This design was run with a modified .lib file in place of the original IHP SG13G2 PDK's. Gate delays, capacitances and power were changed (see the excerpt below), so these are not the results of the original IHP SG13G2. The PDK's .lef, .gds and wire RC files are unchanged.

`src/rtl/regfile_wb_scheduler_pkg.sv`:
```
// rtl/regfile_wb_scheduler_pkg.sv - shared register-index and writeback-source definitions
package regfile_wb_scheduler_pkg;

  localparam int REG_IDX_W = 5;
  localparam logic [REG_IDX_W-1:0] REG_ZERO = '0;

  // Writeback requester encoding, also used by pipeline control
  typedef enum logic {
    WB_SRC_ALU = 1'b0,
    WB_SRC_LSU = 1'b1
  } wb_src_e;

endpackage

```
`src/rtl/regfile_wb_scheduler_wb_arbiter.sv`:
```
// rtl/regfile_wb_scheduler_wb_arbiter.sv - LSU-first write-port arbiter with ALU starvation bound
module wb_arbiter
  import regfile_wb_scheduler_pkg::*;
#(
  parameter int STARVE_LIMIT = 4
) (
  input  logic    clk,
  input  logic    rst,
  input  logic    alu_valid,
  input  logic    lsu_valid,
  output logic    alu_ready,
  output logic    lsu_ready,
  output logic    grant_valid,
  output wb_src_e grant_src
);

  localparam int CNT_W = $clog2(STARVE_LIMIT + 1);
  localparam logic [CNT_W-1:0] LIMIT = CNT_W'(STARVE_LIMIT);

  logic [CNT_W-1:0] starve_cnt;
  logic             alu_forced;

  assign alu_forced = (starve_cnt >= LIMIT);

  // LSU wins by default; an ALU starved for LIMIT cycles takes the port
  always_comb begin
    alu_ready = alu_valid && (!lsu_valid || alu_forced);
    lsu_ready = lsu_valid && !alu_ready;
    grant_valid = alu_ready || lsu_ready;
    grant_src = alu_ready ? WB_SRC_ALU : WB_SRC_LSU;
  end

  // Count consecutive cycles the ALU waits; any grant or idle cycle restarts it
  always_ff @(posedge clk or posedge rst) begin
    if (rst) begin
      starve_cnt <= '0;
    end else if (alu_valid && !alu_ready) begin
      if (starve_cnt < LIMIT) begin
        starve_cnt <= starve_cnt + CNT_W'(1);
      end
    end else begin
      starve_cnt <= '0;
    end
  end

endmodule

```
`src/rtl/regfile_wb_scheduler.sv`:
```
// rtl/regfile_wb_scheduler.sv - register-file write-port scheduler and busy scoreboard
module regfile_wb_scheduler
  import regfile_wb_scheduler_pkg::*;
#(
  parameter int XLEN         = 32,
  parameter int RLEN         = 32,
  parameter int STARVE_LIMIT = 4
) (
  input  logic                 clk,
  input  logic                 rst,
  input  logic                 flush,
  input  logic                 issue_valid,
  input  logic [REG_IDX_W-1:0] issue_rs1,
  input  logic [REG_IDX_W-1:0] issue_rs2,
  input  logic [REG_IDX_W-1:0] issue_rd,
  input  logic                 issue_writes,
  output logic                 issue_stall,
  input  logic                 alu_wb_valid,
  input  logic [REG_IDX_W-1:0] alu_wb_rd,
  input  logic [XLEN-1:0]      alu_wb_val,
  output logic                 alu_wb_ready,
  input  logic                 lsu_wb_valid,
  input  logic [REG_IDX_W-1:0] lsu_wb_rd,
  input  logic [XLEN-1:0]      lsu_wb_val,
  output logic                 lsu_wb_ready,
  output logic                 write_rd,
  output logic [REG_IDX_W-1:0] rd,
  output logic [XLEN-1:0]      rd_val,
  output logic [5:0]           busy_count,
  output logic                 sb_error
);

  logic [RLEN-1:0]      busy;
  logic [RLEN-1:0]      busy_nxt;
  logic                 flush_d;
  logic                 grant_valid;
  wb_src_e              grant_src;
  logic [REG_IDX_W-1:0] g_rd;
  logic [XLEN-1:0]      g_val;
  logic                 issue_fire;
  logic                 err_hit;

  function automatic logic [5:0] popcount(input logic [RLEN-1:0] v);
    logic [5:0] n;
    n = '0;
    for (int i = 0; i < RLEN; i++) begin
      n = n + {5'b0, v[i]};
    end
    return n;
  endfunction

  wb_arbiter #(
    .STARVE_LIMIT(STARVE_LIMIT)
  ) u_arb (
    .clk        (clk),
    .rst        (rst),
    .alu_valid  (alu_wb_valid),
    .lsu_valid  (lsu_wb_valid),
    .alu_ready  (alu_wb_ready),
    .lsu_ready  (lsu_wb_ready),
    .grant_valid(grant_valid),
    .grant_src  (grant_src)
  );

  // Steer the granted request onto the write port; x0 writes are swallowed
  always_comb begin
    g_rd  = REG_ZERO;
    g_val = '0;
    if (grant_valid) begin
      g_rd  = (grant_src == WB_SRC_ALU) ? alu_wb_rd  : lsu_wb_rd;
      g_val = (grant_src == WB_SRC_ALU) ? alu_wb_val : lsu_wb_val;
    end
    write_rd = grant_valid && (g_rd != REG_ZERO);
    rd       = g_rd;
    rd_val   = g_val;
  end

  // Hazard check against the registered scoreboard only (no same-cycle bypass)
  always_comb begin
    issue_stall = issue_valid &&
                  (busy[issue_rs1] || busy[issue_rs2] ||
                   (issue_writes && busy[issue_rd]) || flush);
    issue_fire  = issue_valid && !issue_stall;
    err_hit     = write_rd && !busy[g_rd] && !flush && !flush_d;
  end

  // Next scoreboard: flush wipes everything, else clear on writeback then set on issue
  always_comb begin
    busy_nxt = busy;
    if (flush) begin
      busy_nxt = '0;
    end else begin
      if (write_rd) begin
        busy_nxt[g_rd] = 1'b0;
      end
      if (issue_fire && issue_writes && (issue_rd != REG_ZERO)) begin
        busy_nxt[issue_rd] = 1'b1;
      end
    end
    busy_nxt[0] = 1'b0;
  end

  // Scoreboard state, its population count, flush history and sticky error
  always_ff @(posedge clk or posedge rst) begin
    if (rst) begin
      busy       <= '0;
      busy_count <= '0;
      flush_d    <= 1'b0;
      sb_error   <= 1'b0;
    end else begin
      busy       <= busy_nxt;
      busy_count <= popcount(busy_nxt);
      flush_d    <= flush;
      if (err_hit) begin
        sb_error <= 1'b1;
      end
    end
  end

endmodule

```
`config.mk`:
```
export PLATFORM = ihp-sg13g2
export DESIGN_NAME = regfile_wb_scheduler
export DESIGN_NICKNAME = d
export VERILOG_FILES = /design/src/rtl/regfile_wb_scheduler_pkg.sv /design/src/rtl/regfile_wb_scheduler_wb_arbiter.sv /design/src/rtl/regfile_wb_scheduler.sv
export SDC_FILE = /design/constraint.sdc
export NUM_CORES = 1
export LEC_CHECK = 0
export BUFFER_PORTS_ARGS = -buffer_cell sg13g2_buf_2
export CORE_MARGIN = 22
export CORE_UTILIZATION = 52
export CTS_CLUSTER_SIZE = 4
export DETAILED_ROUTE_END_ITERATION = 12
export GPL_TIMING_DRIVEN = 0
export LIB_FILES = /design/modified/sg13g2_stdcell_typ_1p20V_25C.lib
export MAX_ROUTING_LAYER = Metal4
export PLACE_DENSITY = 0.79
export SETUP_SLACK_MARGIN = 0.2
export SLEW_MARGIN = 20
export SYNTH_ARGS = -nofsm -noshare
export SYNTH_HDL_FRONTEND = slang
export SYNTH_HIERARCHICAL = 1
export SYNTH_SLANG_ARGS = --single-unit
```
`constraint.sdc`:
```
create_clock -name clk -period 2.6 [get_ports clk]
set_input_delay 0.26 -clock clk [delete_from_list [all_inputs] [get_ports clk]]
set_output_delay 0.26 -clock clk [all_outputs]
set_load 0.02 [all_outputs]
```
`ihp-sg13g2_excerpts/config.mk`:
```
# Some lines of ihp-sg13g2/config.mk
# A value set with ?= is a default, which the design's own settings replace.
export DONT_USE_CELLS += \
sg13g2_lgcp_1 \
sg13g2_sighold \
sg13g2_slgcp_1 \
sg13g2_dfrbp_2
export IO_PLACER_V ?= Metal2
export IO_PLACER_H ?= Metal3
export MIN_ROUTING_LAYER    ?= Metal2
export MAX_ROUTING_LAYER    ?= Metal5
```
`ihp-sg13g2_excerpts/tech.lef`:
```
# Some lines of ihp-sg13g2/lef/sg13g2_tech.lef
LAYER Metal1
  TYPE ROUTING ;
  DIRECTION HORIZONTAL ;
  PITCH 0.42 ;
  WIDTH 0.16 ;
END Metal1
LAYER Metal2
  TYPE ROUTING ;
  DIRECTION VERTICAL ;
  PITCH 0.48 ;
  WIDTH 0.20 ;
END Metal2
LAYER Metal3
  TYPE ROUTING ;
  DIRECTION HORIZONTAL ;
  PITCH 0.42 ;
  WIDTH 0.20 ;
END Metal3
LAYER Metal4
  TYPE ROUTING ;
  DIRECTION VERTICAL ;
  PITCH 0.48 ;
  WIDTH 0.20 ;
END Metal4
LAYER Metal5
  TYPE ROUTING ;
  DIRECTION HORIZONTAL ;
  PITCH 0.42 ;
  WIDTH 0.20 ;
END Metal5
# Some lines of ihp-sg13g2/lef/sg13g2_stdcell.lef
SITE CoreSite
  CLASS CORE ;
  SIZE 0.48 BY 3.78 ;
END CoreSite
```
`ihp-sg13g2_excerpts/setRC.tcl`:
```
# Some lines of ihp-sg13g2/setRC.tcl
# Resistance in kohm and capacitance in pF, per um of wire. Final timing uses extracted values instead.
set_layer_rc -layer Metal2 -resistance 2.53519E-03 -capacitance 1.69121E-04
set_layer_rc -layer Metal3 -resistance 1.54329E-03 -capacitance 1.82832E-04
set_layer_rc -layer Metal4 -resistance 6.31424E-04 -capacitance 1.66454E-04
set_layer_rc -layer Metal5 -resistance 6.84051E-04 -capacitance 8.57431E-05
set_wire_rc -signal -resistance 2.07259E-03 -capacitance 1.73072E-04
set_wire_rc -clock -resistance 2.48603E-03 -capacitance 1.44812E-04
```
`ihp-sg13g2_excerpts/modified/cells.lib`:
```
/* Modified .lib (not the original IHP SG13G2 values) */
/* Excerpt of the modified library that the flow read. Cells: for some kinds of gate, the type with
   the most total area after synthesis of the first run. It also covers part of the worst setup path
   after layout of the first run. Some of that path's arcs have their delay table, with only the
   index points near the path's slews and loads. Where several tables fit an arc's edges, the
   slowest sets its delay; tables that set no delay on this path are left out. Further tables are
   examples, with their first few index points only. Everything else is left out. */
/* /design/modified/sg13g2_stdcell_typ_1p20V_25C.lib (modified) */
library (sg13g2_stdcell_typ_1p20V_25C) {
  delay_model : table_lookup;
  capacitive_load_unit (1,pf);
  leakage_power_unit : "1pW";
  time_unit : "1ns";
  voltage_unit : "1V";
  nom_voltage : 1.2;
  power_lut_template (POWER_7x7ds1) {
    variable_1 : input_transition_time;
    variable_2 : total_output_net_capacitance;
  }
  lu_table_template (TIMING_DELAY_7x7ds1) {
    variable_1 : input_net_transition;
    variable_2 : total_output_net_capacitance;
  }
  power_lut_template (passive_POWER_7x1ds1) {
    variable_1 : input_transition_time;
  }
  cell (sg13g2_a21oi_1) {
    area : 9.072;
    cell_leakage_power : 230.099;
    pin (Y) {
      direction : "output";
      function : "!((A1*A2)+B1)";
    }
    pin (A1) {
      direction : "input";
      capacitance : 0.00331531;
    }
    pin (A2) {
      direction : "input";
      capacitance : 0.00335444;
    }
    pin (B1) {
      direction : "input";
      capacitance : 0.00316612;
    }
  }
  cell (sg13g2_a221oi_1) {
    area : 14.5152;
    pin (Y) {
      direction : "output";
      function : "!((A1*A2)+(B1*B2)+C1)";
      timing () {
        related_pin : "B1";
        timing_sense : negative_unate;
        timing_type : combinational;
        when : "(A1 * !A2 * B2 * !C1)";
        cell_rise (TIMING_DELAY_7x7ds1) {
          index_1 ("0.0186, 0.0966");
          index_2 ("0.001, 0.0234");
          values ( \
            "0.0744398, 0.231061", \
            "0.0952419, 0.254241" \
          );
        }
      }
    }
    pin (A1) {
      direction : "input";
      capacitance : 0.00326321;
    }
    pin (A2) {
      direction : "input";
      capacitance : 0.00330272;
    }
    pin (B1) {
      direction : "input";
      capacitance : 0.00321698;
    }
    pin (B2) {
      direction : "input";
      capacitance : 0.00332265;
    }
    pin (C1) {
      direction : "input";
      capacitance : 0.00314149;
    }
  }
  cell (sg13g2_and2_1) {
    area : 9.072;
    cell_leakage_power : 348.153;
    pin (X) {
      direction : "output";
      function : "(A*B)";
      timing () {
        related_pin : "B";
        timing_sense : positive_unate;
        timing_type : combinational;
        cell_fall (TIMING_DELAY_7x7ds1) {
          index_1 ("0.0186, 0.0966");
          index_2 ("0.001, 0.0234");
          values ( \
            "0.0503847, 0.0967313", \
            "0.07984, 0.127114" \
          );
        }
      }
    }
    pin (A) {
      direction : "input";
      capacitance : 0.00239001;
    }
    pin (B) {
      direction : "input";
      capacitance : 0.00238395;
    }
  }
  cell (sg13g2_buf_1) {
    area : 7.2576;
    cell_leakage_power : 251.523;
    pin (X) {
      direction : "output";
      function : "A";
    }
    pin (A) {
      direction : "input";
      capacitance : 0.00183335;
    }
  }
  cell (sg13g2_buf_8) {
    area : 23.5872;
    pin (X) {
      direction : "output";
      function : "A";
      timing () {
        related_pin : "A";
        timing_sense : positive_unate;
        timing_type : combinational;
        cell_fall (TIMING_DELAY_7x7ds1) {
          index_1 ("0.0186, 0.0966");
          index_2 ("0.001, 0.1872, 0.312");
          values ( \
            "0.0403461, 0.0822938, 0.105153", \
            "0.0641267, 0.106849, 0.129747" \
          );
        }
      }
    }
    pin (A) {
      direction : "input";
      capacitance : 0.00693828;
    }
  }
  cell (sg13g2_dfrbpq_1) {
    area : 48.9888;
    cell_leakage_power : 1087.4;
    pin (Q) {
      direction : "output";
      function : "IQ";
      timing () {
        related_pin : "CLK";
        timing_sense : non_unate;
        timing_type : rising_edge;
        cell_rise (TIMING_DELAY_7x7ds1) {
          index_1 ("0.0186, 0.0966");
          index_2 ("0.001, 0.0234, 0.039");
          values ( \
            "0.0875347, 0.124071, 0.148328", \
            "0.108574, 0.145433, 0.169755" \
          );
        }
      }
    }
    pin (CLK) {
      direction : "input";
      capacitance : 0.00232653;
      internal_power () {
        rise_power (passive_POWER_7x1ds1) {
          index_1 ("0.0186, 0.0966");
          values ( \
            "0.00607574, 0.00586328" \
          );
        }
      }
    }
    pin (D) {
      direction : "input";
      capacitance : 0.00119248;
    }
    pin (RESET_B) {
      direction : "input";
      capacitance : 0.00427279;
    }
    ff (IQ,IQN) {
      clear : "RESET_B'";
      clocked_on : "CLK";
      next_state : "D";
    }
  }
  cell (sg13g2_inv_1) {
    area : 5.4432;
    cell_leakage_power : 78.124;
    pin (Y) {
      direction : "output";
      function : "!(A)";
      timing () {
        related_pin : "A";
        timing_sense : negative_unate;
        timing_type : combinational;
        cell_rise (TIMING_DELAY_7x7ds1) {
          index_1 ("0.0186, 0.0966");
          index_2 ("0.001, 0.0234");
          values ( \
            "0.020976, 0.0865948", \
            "0.0406301, 0.129927" \
          );
        }
      }
    }
    pin (A) {
      direction : "input";
      capacitance : 0.00289612;
    }
  }
  cell (sg13g2_mux4_1) {
    area : 38.1024;
    cell_leakage_power : 1009;
    pin (X) {
      direction : "output";
      function : "(A0*(!S0*!S1))+(A1*(S0*!S1))+(A2*(!S0*S1))+(A3*(S0*S1))";
      timing () {
        related_pin : "A0";
        timing_sense : positive_unate;
        timing_type : combinational;
        cell_rise (TIMING_DELAY_7x7ds1) {
          index_1 ("0.0186, 0.0966");
          index_2 ("0.001, 0.0234");
          values ( \
            "0.134743, 0.212832", \
            "0.167037, 0.245258" \
          );
        }
      }
    }
    pin (A0) {
      direction : "input";
      capacitance : 0.00333888;
    }
    pin (A1) {
      direction : "input";
      capacitance : 0.00331169;
    }
    pin (A2) {
      direction : "input";
      capacitance : 0.00333726;
    }
    pin (A3) {
      direction : "input";
      capacitance : 0.00341137;
    }
    pin (S0) {
      direction : "input";
      capacitance : 0.00989854;
    }
    pin (S1) {
      direction : "input";
      capacitance : 0.00602166;
    }
  }
  cell (sg13g2_nand2_1) {
    area : 7.2576;
    cell_leakage_power : 196.614;
    pin (Y) {
      direction : "output";
      function : "!(A*B)";
      timing () {
        related_pin : "A";
        timing_sense : negative_unate;
        timing_type : combinational;
        cell_rise (TIMING_DELAY_7x7ds1) {
          index_1 ("0.0186, 0.0966, 0.174");
          index_2 ("0.001, 0.0234, 0.039");
          values ( \
            "0.0122677, 0.0469046, 0.0702518", \
            "0.023601, 0.069937, 0.0941171", \
            "0.0292568, 0.0881863, 0.115254" \
          );
        }
      }
      internal_power () {
        related_pin : "B";
        rise_power (POWER_7x7ds1) {
          index_1 ("0.0186, 0.0966, 0.174");
          index_2 ("0.001, 0.0234");
          values ( \
            "0.00113171, 0.00121731", \
            "0.0010432, 0.00113833", \
            "0.0011107, 0.00110255" \
          );
        }
      }
    }
    pin (A) {
      direction : "input";
      capacitance : 0.00236646;
    }
    pin (B) {
      direction : "input";
      capacitance : 0.00244206;
    }
  }
  cell (sg13g2_nor2_1) {
    area : 7.2576;
    cell_leakage_power : 129.361;
    pin (Y) {
      direction : "output";
      function : "!(A+B)";
    }
    pin (A) {
      direction : "input";
      capacitance : 0.00243254;
    }
    pin (B) {
      direction : "input";
      capacitance : 0.00233525;
    }
  }
  cell (sg13g2_nor4_2) {
    area : 21.7728;
    pin (Y) {
      direction : "output";
      function : "!(A+B+C+D)";
      timing () {
        related_pin : "D";
        timing_sense : negative_unate;
        timing_type : combinational;
        cell_rise (TIMING_DELAY_7x7ds1) {
          index_1 ("0.0186, 0.0966");
          index_2 ("0.001, 0.0468");
          values ( \
            "0.0560393, 0.305923", \
            "0.0778835, 0.328978" \
          );
        }
      }
    }
    pin (A) {
      direction : "input";
      capacitance : 0.0046071;
    }
    pin (B) {
      direction : "input";
      capacitance : 0.00457373;
    }
    pin (C) {
      direction : "input";
      capacitance : 0.00453765;
    }
    pin (D) {
      direction : "input";
      capacitance : 0.00442718;
    }
  }
  cell (sg13g2_o21ai_1) {
    area : 9.072;
    cell_leakage_power : 168.431;
    pin (Y) {
      direction : "output";
      function : "!((A1+A2)*B1)";
      timing () {
        related_pin : "A1";
        timing_sense : negative_unate;
        timing_type : combinational;
        cell_rise (TIMING_DELAY_7x7ds1) {
          index_1 ("0.0186, 0.0966");
          index_2 ("0.001, 0.0234, 0.039");
          values ( \
            "0.0481259, 0.161011, 0.238308", \
            "0.0686508, 0.184343, 0.261844" \
          );
        }
      }
      internal_power () {
        related_pin : "B1";
        rise_power (POWER_7x7ds1) {
          index_1 ("0.0186, 0.0966");
          index_2 ("0.001, 0.0234, 0.039");
          values ( \
            "0.0009839, 0.00128227, 0.00127784", \
            "0.000894797, 0.00114514, 0.00116778" \
          );
        }
      }
    }
    pin (A1) {
      direction : "input";
      capacitance : 0.00343898;
    }
    pin (A2) {
      direction : "input";
      capacitance : 0.00340741;
    }
    pin (B1) {
      direction : "input";
      capacitance : 0.00327382;
    }
  }
  cell (sg13g2_or2_1) {
    area : 9.072;
    cell_leakage_power : 288.386;
    pin (X) {
      direction : "output";
      function : "(A+B)";
      timing () {
        related_pin : "A";
        timing_sense : positive_unate;
        timing_type : combinational;
        cell_rise (TIMING_DELAY_7x7ds1) {
          index_1 ("0.0186, 0.0966, 0.174");
          index_2 ("0.001, 0.0234, 0.039");
          values ( \
            "0.0377657, 0.0819685, 0.111069", \
            "0.0626654, 0.107219, 0.136354", \
            "0.078723, 0.123859, 0.152967" \
          );
        }
      }
    }
    pin (A) {
      direction : "input";
      capacitance : 0.00291312;
    }
    pin (B) {
      direction : "input";
      capacitance : 0.0027106;
    }
  }
  cell (sg13g2_tielo) {
    area : 7.2576;
    cell_leakage_power : 78.0948;
    pin (L_LO) {
      direction : "output";
      function : "0";
    }
  }
  cell (sg13g2_xnor2_1) {
    area : 14.5152;
    cell_leakage_power : 278.517;
    pin (Y) {
      direction : "output";
      function : "!(A^B)";
      timing () {
        related_pin : "A";
        timing_sense : positive_unate;
        timing_type : combinational;
        when : "B";
        cell_rise (TIMING_DELAY_7x7ds1) {
          index_1 ("0.0186, 0.0966, 0.174");
          index_2 ("0.001, 0.0234");
          values ( \
            "0.0641738, 0.123995", \
            "0.0914408, 0.152128", \
            "0.110092, 0.171758" \
          );
        }
      }
    }
    pin (A) {
      direction : "input";
      capacitance : 0.00674615;
    }
    pin (B) {
      direction : "input";
      capacitance : 0.00610597;
    }
  }
}
```
Results with the modified .lib:
# The excerpt's cells in the synthesized netlist of the first run
[synth_cell_usage]
columns = ["cell", "n", "area_um2"]
rows = [
  ["dfrbpq_1", 41, 2008.5],
  ["nand2_1", 101, 733.0],
  ["o21ai_1", 70, 635.0],
  ["a21oi_1", 68, 616.9],
  ["mux4_1", 15, 571.5],
  ["xnor2_1", 37, 537.1],
  ["buf_1", 65, 471.7],
  ["nor2_1", 46, 333.8],
  ["and2_1", 27, 244.9],
  ["a221oi_1", 12, 174.2],
  ["or2_1", 18, 163.3],
  ["inv_1", 27, 147.0],
  ["nor4_2", 5, 108.9],
  ["buf_8", 4, 94.3],
  ["tielo", 1, 7.3],
  ["types not in the excerpt (23)", 278, 3236.4],
  ["total", 815, 10083.9],
]

# Cell delays on the worst setup path of the routed design of the first run
# Extracted parasitics: loads include the wires, and delays are computed at the effective capacitance, not at the whole load.
[layout_path_start]
kind = "input -> register"
port_arrival_ns = 0.2600
[layout_path_arcs]
columns = ["cell", "arc", "edge_in_out", "input_wire_delay_ns", "input_slew_ns", "load_cap_pF", "cell_delay_ns", "out_arrival_ns"]
rows = [
  ["buf_2", "A->X", "fall->fall", 0.0000, 0.0001, 0.0302, 0.0582, 0.3182],
  ["buf_8", "A->X", "fall->fall", 0.0005, 0.0369, 0.0199, 0.0501, 0.3689],
  ["buf_4", "A->X", "fall->fall", 0.0004, 0.0150, 0.0339, 0.0530, 0.4223],
  ["and2_1", "B->X", "fall->fall", 0.0007, 0.0251, 0.0092, 0.0698, 0.4929],
  ["buf_8", "A->X", "fall->fall", 0.0001, 0.0314, 0.0359, 0.0518, 0.5447],
  ["a221oi_1", "B1->Y", "fall->rise", 0.0010, 0.0183, 0.0093, 0.1324, 0.6782],
  ["a22oi_1", "A2->Y", "rise->fall", 0.0001, 0.1395, 0.0065, 0.0911, 0.7694],
  ["buf_4", "A->X", "fall->fall", 0.0001, 0.0638, 0.0139, 0.0596, 0.8291],
  ["buf_8", "A->X", "fall->fall", 0.0002, 0.0171, 0.0379, 0.0479, 0.8771],
  ["buf_1", "A->X", "fall->fall", 0.0002, 0.0183, 0.0102, 0.0481, 0.9254],
  ["buf_1", "A->X", "fall->fall", 0.0001, 0.0257, 0.0073, 0.0456, 0.9710],
  ["nor4_2", "D->Y", "fall->rise", 0.0001, 0.0204, 0.0125, 0.1191, 1.0902],
  ["[13 not listed]", "--", "--", "--", "--", "--", "--", "--"],
  ["buf_2", "A->X", "rise->rise", 0.0000, 0.0150, 0.0067, 0.0404, 2.3162],
  ["buf_2", "A->X", "rise->rise", 0.0001, 0.0161, 0.0058, 0.0398, 2.3561],
  ["buf_1", "A->X", "rise->rise", 0.0001, 0.0150, 0.0024, 0.0334, 2.3895],
  ["buf_1", "A->X", "rise->rise", 0.0000, 0.0126, 0.0058, 0.0391, 2.4286],
  ["buf_1", "A->X", "rise->rise", 0.0001, 0.0207, 0.0046, 0.0392, 2.4678],
  ["buf_1", "A->X", "rise->rise", 0.0001, 0.0181, 0.0054, 0.0400, 2.5078],
  ["buf_1", "A->X", "rise->rise", 0.0001, 0.0200, 0.0032, 0.0363, 2.5442],
  ["buf_1", "A->X", "rise->rise", 0.0000, 0.0147, 0.0029, 0.0343, 2.5785],
  ["buf_1", "A->X", "rise->rise", 0.0000, 0.0138, 0.0031, 0.0344, 2.6129],
  ["buf_1", "A->X", "rise->rise", 0.0000, 0.0143, 0.0031, 0.0346, 2.6476],
  ["buf_2", "A->X", "rise->rise", 0.0000, 0.0144, 0.0082, 0.0416, 2.6892],
  ["xnor2_1", "A->Y", "rise->rise", 0.0001, 0.0178, 0.0020, 0.0664, 2.7557],
]
[layout_capture]
arrival_ns = 2.7557
required_time_ns = 2.6307
setup_slack_ns = -0.1251

Results with the modified .lib:
==> results of run 1 <==
==> placed cells by master, fill, tap and decap left out, types with 9 or more instances in the layout <==
cell type,count
nand2_1,97
nand2b_1,52
buf_2,198
o21ai_1,70
nor2_2,9
or4_1,9
nor3_2,11
buf_16,14
mux4_1,15
mux2_1,30
nor3_1,11
a221oi_1,12
xor2_1,15
nor4_2,17
nor2b_1,9
buf_8,24
nor2_1,37
nand3_1,36
and2_1,25
a21oi_1,62
buf_1,186
xnor2_1,37
or2_1,18
a22oi_1,14
inv_1,24
dfrbpq_1,41
buf_4,19
==> what timing repair did <==
action	in CTS	in global routing
setup buffers	121	26
gates resized for setup	122	23
setup endpoints to repair	5	5
pin swaps	80	33
==> sequential cells by signal, summed over array words and instances (netlist names) <==
register,cells
busy,31
busy_count,5
flush_d,1
sb_error,1
u_arb/starve_cnt,3
==> worst max-delay path, delay by kind of cell <==
family | cells | cell delay [ns]
buffers and inverters | 25 | 1.16
AO/OA/AOI/OAI | 4 | 0.46
XOR/XNOR | 4 | 0.43
AND/OR/NAND/NOR | 3 | 0.27
multiplexers | 1 | 0.15
==> power groups by stage <==
stage | clock (mW) | combinational [mW] | sequential, mW
2_1_floorplan | 0 | 0.231 | 0.476
3_5_place_dp | 0 | 0.373 | 0.476
4_1_cts | 0.394 | 0.433 | 0.473
6_report | 0.395 | 0.463 | 0.473
3_3_place_gp | 0 | 0.353 | 0.476
5_1_grt | 0.419 | 0.487 | 0.473
==> layout make-up <==
class	count	area [um2]
multi-input combinational	639	7200
timing repair buffer	319	3034
fill	819	4872
buffer	106	1314
sequential	41	2009
tie	1	7.258
clock buffer	16	275.8
inverter	28	166.9
==> kinds of logic (layout without fill, tap and decap cells) <==
logic type | Yosys count | after routing | share of synthesized area (%)
and+or+nand+nor | 368 | 368 | 33.04
other | 1 | 1 | 0.07197
muxes | 46 | 46 | 11.26
buffers and inverters | 134 | 469 | 11.43
DFF | 41 | 41 | 19.92
xor gates and xnor gates | 52 | 52 | 7.485
AOI/OAI and AO/OA | 173 | 173 | 16.80
==> through the flow <==
stage	util, %	hold slack (ns)	total power [mW]
after floorplan	-	0.1464	0.7078
after global placement	60.17	0.1550	0.8293
after detailed placement	61.82	0.1577	0.8485
after CTS	72.54	0.1612	1.300
after global routing	74.19	0.1678	1.379
final	74.19	0.1571	1.331
==> routing by layer <==
layer / up-vias / routed length, um / part of all wire, % / track usage, %
Metal5: - / 0 / 0 / -
Metal4: 0 / 4185 / 12 / 1.930
Metal3: 612 / 15360 / 45 / 19.93
Metal2: 3400 / 14430 / 42 / 30.02
Metal1: 3489 / - / - / -
==> final timing paths <==
| check | start | to | slack [ns] |
|---|---|---|---|
| max | issue_rd[2] | busy_count[0]$_DFF_PP0_ | -0.13 |
| min in group asynchronous | rst | u_arb/starve_cnt[1]$_DFF_PP0_ | 0.32 |
| min reg2reg | u_arb/starve_cnt[0]$_DFF_PP0_ | u_arb/starve_cnt[0]$_DFF_PP0_ | 0.16 |
| max reg2reg | busy[3]$_DFF_PP0_ | busy_count[0]$_DFF_PP0_ | -0.05 |
| max in group asynchronous | rst | busy[4]$_DFF_PP0_ | 2.00 |
| min | u_arb/starve_cnt[0]$_DFF_PP0_ | u_arb/starve_cnt[0]$_DFF_PP0_ | 0.16 |
==> results.cfg, run 1 <==
[power]
p_leak_nw = 740.2
p_per_area_nw_per_um2 = 95.04
comb_power_share_pct = 34.8
vdd_drop_max_v = 0.004559
p_sw_share_pct = 31.87
p_seq_share_pct = 35.6
clock_power_share_pct = 29.6
p_sw_uw = 424.3
p_int_uw = 906.1

[clock_network]
cts_root_buf = buf_8
clockBufferDepth = 2
clkTransAtPathRegs_ns = 0.02
cts_hold_buf = 0
cts_sinks = 41
cts_tree = built
clk_latency_ns = 0.10
numCtsBuffers = 9
htree_num_levels = 3

[timing]
slew_viol_final = 0
fin_ws_ns = -0.1251
finalSetupTns_ns = -0.3657
drv_fanout = 0
setup_viol = 4
tightest_slew_ns = 0.2204
rsz0062_at_grt = yes
finalClockSkew_ns = 0.002242
period_minus_slack_ns = 2.725
max_freq_ghz = 0.3670
maxSlewHeadroom_pct = 91.21
period_share_pct = 104.8
hold_violations = 0

[die]
std_cell_rows = 36
core_um2 = 18880
nWellTaps = 0
io_pins = 144
die_h_um = 183.3
start_util_pct = 53.42
die_area_um2 = 33580
fp.dieW_um = 183.3

[routing]
routed_wl_mm = 33.97
ant_nets = 0
drcViolationCount = 0
drt_iter0_drc = 778
drtPass1Iterations = 5
wl_per_cell_um = 29.54
vias = 7501
vias_per_cell = 6.523

[placed_design]
io_buffers = 129
gp_congestion = 0.8313
dp_hpwl_mm = 23.83
post-place-ws_ns = -0.7010
dpl-instance-area_um2 = 11670
dpl.cell_count = 987

[grt]
grt_max_degree = 9
grt_use_total_pct = 17.54
antenna_found_initial = 0
grt_overflow = 0
grt_pass1_vias = 6933
grt_pass1_wl_mm = 48.34

[synth]
syn_nets = 911
yosys.cell_types.count = 38
ys_warn_count = 4
postSynthAreaPerCell_um2 = 12.37
ys_top_cells_by_count = nand2_1 (101), o21ai_1 (70), a21oi_1 (68)
yosysMostFrequentCell = nand2_1
synth_area_um2 = 10080
synth.top_cell.area_share_pct = 19.92
synth.area.top_cells = dfrbpq_1 (20%), nand2_1 (7.3%), o21ai_1 (6.3%)
yosys.area.top_type = dfrbpq_1
syn_inst = 815
ys.flop_type = dfrbpq_1
ys_ff_latch = 41
yosysSeqAreaShare_pct = 19.92

[cells_and_area]
syn2layout_area_growth_pct = 38.88
stdcell_count = 1150
final_cell_area_um2 = 14010
final_nets = 1241
diodes = 0
drive_gt1_share_pct = 27.30

[worst_setup_path]
crit_arrival_ns = 2.76
r2r_cells = 35
path_class = in2reg
required_ns = 2.63
cp_common_cell = buf_1
endpoint_kind = flip-flop
critPathMaxStageDelay_ns = 0.17
critPathLaunchType = primary input
cp_slowest_cell = a221oi_1
crit_fanout = 8

[flow_run]
drv_cap = 0

[worst_hold_path]
min_path_type = reg2reg
hold-path-cell-count = 1

[status]
status = finished with violations
violations = setup timing
No activity file was read; power rests on OpenSTA's default activity.
==> inputs of run 2 (changes only) <==
--- a/config.mk
+++ b/config.mk
@@ -5,6 +5,7 @@
 export SDC_FILE = /design/constraint.sdc
 export NUM_CORES = 1
 export LEC_CHECK = 0
+export ABC_AREA = 1
 export BUFFER_PORTS_ARGS = -buffer_cell sg13g2_buf_2
 export CORE_MARGIN = 22
 export CORE_UTILIZATION = 52
Results with the modified .lib:
==> run 2 against run 1 <==
Effect of this change: the flow now finishes without violations; power is 19% lower; register-to-register slack better by 0.75 ns; core utilization is 12 points lower; combinational power is 29% lower; non-clock buffer count is 201 lower; clock skew is 0.0056 ns higher; area after synthesis is 1.2% lower; clock-buffer cell count stayed put; critical path type unchanged; largest power group unchanged; highest routed layer unchanged.
==> results.cfg, run 2 <==
[status]
status = complete, no violations

[timing]
period_share_pct = 79.34
slew_viol_final = 0
hold_slack_ns = 0.1510
tightest_slew_ns = 0.2047
rsz0062_at_grt = no
drv_fanout = 0
setup_viol = 0
fin_ws_ns = 0.5372
maxSlewHeadroom_pct = 91.83
hold_violations = 0
max_freq_ghz = 0.4848
finalClockSkew_ns = 0.007794
finalSetupTns_ns = 0
period_minus_slack_ns = 2.063

[die]
io_pins = 144
start_util_pct = 52.95
std_cell_rows = 36
nWellTaps = 0
die_h_um = 182.4
die_area_um2 = 33270
core_um2 = 18810
fp.dieW_um = 182.4

[placed_design]
gp_congestion = 0.8111
dpl.cell_count = 1131
dp_hpwl_mm = 22.98
dpl-instance-area_um2 = 11470
post-place-ws_ns = 0.4400
io_buffers = 134

[clock_network]
cts_sinks = 41
numCtsBuffers = 9
cts_tree = built
clockBufferDepth = 2
htree_num_levels = 3
cts_hold_buf = 0
cts_setup_buffers = 0
clkTransAtPathRegs_ns = 0.03
cts-resized-gates = 0
cts_root_buf = buf_4
clk_latency_ns = 0.14

[power]
comb_power_share_pct = 30.7
power_mw = 1.078
p_seq_share_pct = 43.8
p_int_uw = 719.0
p_sw_uw = 358.4
p_leak_nw = 810.6
clock_power_share_pct = 25.5
vdd_drop_max_v = 0.003286
p_sw_share_pct = 33.24
p_per_area_nw_per_um2 = 92.47

[cells_and_area]
final_cell_area_um2 = 11660
syn2layout_area_growth_pct = 17.07
final_common_cell = nand2_1
final_nets = 1238
layout_common_cells = nand2_1 (280), nand3_1 (166), buf_2 (145)
largest_reg_flops = 31
post-route-util_pct = 61.99
stdcell_count = 1147
top_regs = busy (31), busy_count (5), u_arb/starve_cnt (3)
diodes = 0
drive_gt1_share_pct = 23.19
top_register = busy

[synth]
ys_ff_latch = 41
syn_inst = 957
yosysMostFrequentCell = nand2_1
ys.flop_type = dfrbpq_1
yosys.area_share.simple_pct = 49.89
synth.top_cell.area_share_pct = 20.40
synth_compound_area_share_pct = 11.20
ys_warn_count = 4
yosysSeqAreaShare_pct = 20.16
postSynthAreaPerCell_um2 = 10.41
ys_top_cells_by_count = nand2_1 (280), nand3_1 (166), inv_1 (119)
yosys.cell_types.count = 31
synthXorXnorAreaFrac_pct = 0.8743
synth.area.top_cells = nand2_1 (20%), dfrbpq_1 (20%), nand3_1 (15%)
yosys.area.top_type = nand2_1
post_synth_mux_area_share_pct = 0.3643
syn_nets = 1053
synth_area_um2 = 9961
synth_comb_area_leader = simple AND/OR/NAND/NOR gates

[worst_setup_path]
critPathMaxStageDelay_ns = 0.17
path_delay_family = simple AND/OR/NAND/NOR gates
required_ns = 2.67
critPathLaunchType = primary input
crit_fanout = 8
path_class = in2reg
path_buf_inv = 11
cp_slowest_cell = buf_1
crit_arrival_ns = 2.14
endpoint_kind = flip-flop
cp_common_cell = nand2_1

[routing]
drt_iter0_drc = 463
vias = 6763
ant_nets = 0
routed_wl_mm = 26.85
metal4_wirelength_mm = 2.255
wl_per_cell_um = 23.41
vias_per_cell = 5.896
drcViolationCount = 0
wl_metal2_mm = 13.26
wl_metal3_mm = 11.34
drtPass1Iterations = 5

[grt]
antenna_found_initial = 0
grt_overflow = 0
grt_max_degree = 9
grt_pass1_wl_mm = 41.03
grt_pass1_vias = 6295
grt_use_total_pct = 14.86

[worst_hold_path]
min_path_type = reg2reg

[flow_run]
drv_cap = 0
-- run 2: cell type report --
class | count | area [um2]
fillers | 1121 | 7151
repair buffers | 174 | 1506
clock buffers | 16 | 194.1
multi-input cells | 715 | 6209
flip-flops and latches | 41 | 2009
tie cells | 1 | 7.258
inverters | 150 | 936.2
plain buffers | 50 | 800.2
-- run 2: logic make-up (layout without fill, tap and decap cells) --
group / count (synthesis) / count (layout)
XOR/XNOR: 6 / 6
buffers and inverters: 200 / 390
multiplexers: 2 / 2
other: 1 / 1
AND/OR/NAND/NOR: 586 / 586
flip-flops: 41 / 41
AO/OA/AOI/OAI: 121 / 121
-- run 2: path summary, 6_finish.rpt --
check,cells after the start,startpoint,slack [ns],end
setup / recovery,42,issue_rs1[2],0.54,busy_count[4]$_DFF_PP0_
hold / removal,1,u_arb/starve_cnt[0]$_DFF_PP0_,0.15,u_arb/starve_cnt[0]$_DFF_PP0_
setup reg to reg,37,u_arb/starve_cnt[2]$_DFF_PP0_,0.70,busy_count[4]$_DFF_PP0_
hold reg to reg,1,u_arb/starve_cnt[0]$_DFF_PP0_,0.15,u_arb/starve_cnt[0]$_DFF_PP0_
max in group asynchronous,4,rst,2.05,busy[8]$_DFF_PP0_
min in group asynchronous,2,rst,0.29,u_arb/starve_cnt[0]$_DFF_PP0_
-- run 2: worst register-to-register path: cells and delay by family (launching register included) --
family | cells | stage delay [ns]
flip-flops | 1 | 0.10
AO/OA/AOI/OAI | 1 | 0.06
multiplexers | 1 | 0.18
AND/OR/NAND/NOR | 28 | 1.02
buffers and inverters | 7 | 0.49
-- run 2: metal layers --
| layer | share of wire, % | vias up | GRT usage (%) |
|---|---|---|---|
| Metal2 | 49 | 2960 | 28.00 |
| Metal4 | 8.4 | 0 | 0.3529 |
| Metal5 | 0 | - | - |
| Metal3 | 42 | 348 | 15.91 |
| Metal1 | - | 3455 | - |
-- run 2: power by group through the flow --
stage	registers [mW]	clock network [mW]	logic, mW
floorplan	0.476	0	0.190
global placement	0.476	0	0.309
detailed placement	0.476	0	0.326
CTS	0.472	0.281	0.327
global route	0.472	0.305	0.363
finish	0.472	0.275	0.331
==> inputs of run 3 (changes only) <==
==> constraint.sdc (replaced) <==
create_clock -name clk -period 1.73 [get_ports clk]
set_input_delay 0.173 -clock clk [delete_from_list [all_inputs] [get_ports clk]]
set_output_delay 0.173 -clock clk [all_outputs]
set_load 0.02 [all_outputs]
Results with the modified .lib:
==> run 3 against run 2 <==
Effect of this change: the run now ends with setup timing unresolved; clock skew shrank 0.00091 ns; largest power group unchanged; flip-flop and latch count stayed put; sequential power increased by 50%; register-to-register slack got worse by 0.93 ns; combinational power is 86% higher; die area unchanged; routed wire length up 19%; clock power increased by 55%; final area increased by 15%.
==> results.cfg, run 3 (same netlist as run 2, synthesis figures left out) <==
[status]
status = finished with violations
violations = setup timing

[worst_setup_path]
required_ns = 1.80
endpoint_kind = flip-flop
crit_fanout = 8
cp_slowest_cell = nor3_2
crit_arrival_ns = 2.04
cp_common_cell = buf_1
path_class = reg2reg
critPathLaunchType = flip-flop
critPathMaxStageDelay_ns = 0.12
r2r_cells = 41

[routing]
wl_per_cell_um = 24.39
drcViolationCount = 0
vias_per_cell = 5.966
drtPass1Iterations = 5
drt_iter0_drc = 708
ant_nets = 0
routed_wl_mm = 31.85
vias = 7792

[grt]
grt_use_total_pct = 16.68
grt_max_degree = 9
grt_overflow = 0
grt_pass1_wl_mm = 46.09
grt_pass1_vias = 7027
antenna_found_initial = 0

[clock_network]
cts_root_buf = buf_4
clk_latency_ns = 0.14
numCtsBuffers = 9
cts_sinks = 41
clockBufferDepth = 2
clkTransAtPathRegs_ns = 0.03
htree_num_levels = 3
cts_hold_buf = 0
cts_tree = built

[worst_hold_path]
hold-path-cell-count = 1
min_path_type = in2reg

[placed_design]
dp_hpwl_mm = 23.11
gp_congestion = 0.8100
io_buffers = 134

[timing]
fin_ws_ns = -0.2324
maxSlewHeadroom_pct = 91.88
max_freq_ghz = 0.5096
slew_viol_final = 0
rsz0062_at_grt = yes
period_minus_slack_ns = 1.962
drv_fanout = 0
hold_violations = 0
finalSetupTns_ns = -0.9988
finalClockSkew_ns = 0.006888
setup_viol = 8
tightest_slew_ns = 0.2037
period_share_pct = 113.4

[cells_and_area]
top_register = busy
final_nets = 1397
final_common_cell = nand2_1
diodes = 0
post-route-util_pct = 71.33
layout_common_cells = nand2_1 (249), buf_2 (193), nand3_1 (166)
largest_reg_flops = 31
top_regs = busy (31), busy_count (5), u_arb/starve_cnt (3)
drive_gt1_share_pct = 29.25
syn2layout_area_growth_pct = 34.72

[power]
p_per_area_nw_per_um2 = 130.6
vdd_drop_max_v = 0.004162
p_leak_nw = 741.8

[die]
die_area_um2 = 33270
core_um2 = 18810
start_util_pct = 52.95
fp.dieW_um = 182.4
nWellTaps = 0
std_cell_rows = 36
io_pins = 144
die_h_um = 182.4

[flow_run]
drv_cap = 0
[run 3: changes by cell type in the layout (fill, tap and decap cells not counted), moves of 4 or more]
cell | previous run | this run
inv_2 | 22 | 32
buf_16 | 4 | 9
nand2_2 | 38 | 69
nand2_1 | 280 | 249
buf_8 | 13 | 19
buf_1 | 60 | 153
inv_1 | 119 | 104
buf_4 | 18 | 25
buf_2 | 145 | 193
inv_4 | 7 | 11
[run 3: repair_timing]
action	CTS	global route
resized for setup	60	82
endpoints found under the setup margin	5	8
setup buffers	128	32
pin swaps	38	39
[run 3: final timing paths]
| kind | start | to | slack [ns] |
|---|---|---|---|
| min reg2reg | u_arb/starve_cnt[0]$_DFF_PP0_ | u_arb/starve_cnt[0]$_DFF_PP0_ | 0.15 |
| max in group asynchronous | rst | busy_count[2]$_DFF_PP0_ | 1.14 |
| max | u_arb/starve_cnt[2]$_DFF_PP0_ | sb_error$_DFFE_PP0P_ | -0.23 |
| max reg2reg | u_arb/starve_cnt[2]$_DFF_PP0_ | sb_error$_DFFE_PP0P_ | -0.23 |
| min | flush | flush_d$_DFF_PP0_ | 0.11 |
| min in group asynchronous | rst | u_arb/starve_cnt[2]$_DFF_PP0_ | 0.21 |
[run 3: critical path: cells and delay by family (launching register included)]
family / cells / cell delay [ns]
buffers and inverters: 33 / 1.41
and+or+nand+nor: 7 / 0.37
AOI/OAI and AO/OA: 1 / 0.03
DFF: 1 / 0.10
[run 3: cell type report]
cell class              instances  area (um2)
plain buffers                  50       816.5
clock buffers                  16       194.1
fillers                      1000        5392
inverters                     150       988.8
multi-input cells             715        6332
flip-flops and latches         41        2010
tie cells                       1       7.258
repair buffers                333        3070
[run 3: where the power goes]
group | total (mW) | switching [mW] | internal (mW)
registers | 0.709 | 0.00210 | 0.707
logic | 0.616 | 0.380 | 0.235
clock network | 0.427 | 0.222 | 0.205
[run 3: routing by layer]
metal / part of all wire (%) / track usage [%] / wire length, um / vias to the layer above
Metal3: 40 / 17.16 / 12670 / 516
Metal1: - / - / - / 3778
Metal5: 0 / - / 0 / -
Metal2: 49 / 31.42 / 15500 / 3498
Metal4: 12 / 1.317 / 3686 / 0
[run 3: per-stage QoR]
stage	area [um2]	std cells	setup slack (ns)	hold slack (ns)	power [mW]
3_3_place_gp	11200	1091	-0.01438	0.1445	1.183
4_1_cts	12890	1274	0.08045	0.1018	1.696
3_5_place_dp	11480	1130	-0.3468	0.1449	1.209
2_1_floorplan	9983	957	0.2013	0.1359	1.003
6_report	13420	1306	-0.2324	0.1141	1.753
5_1_grt	13420	1306	-0.2753	0.09237	1.851
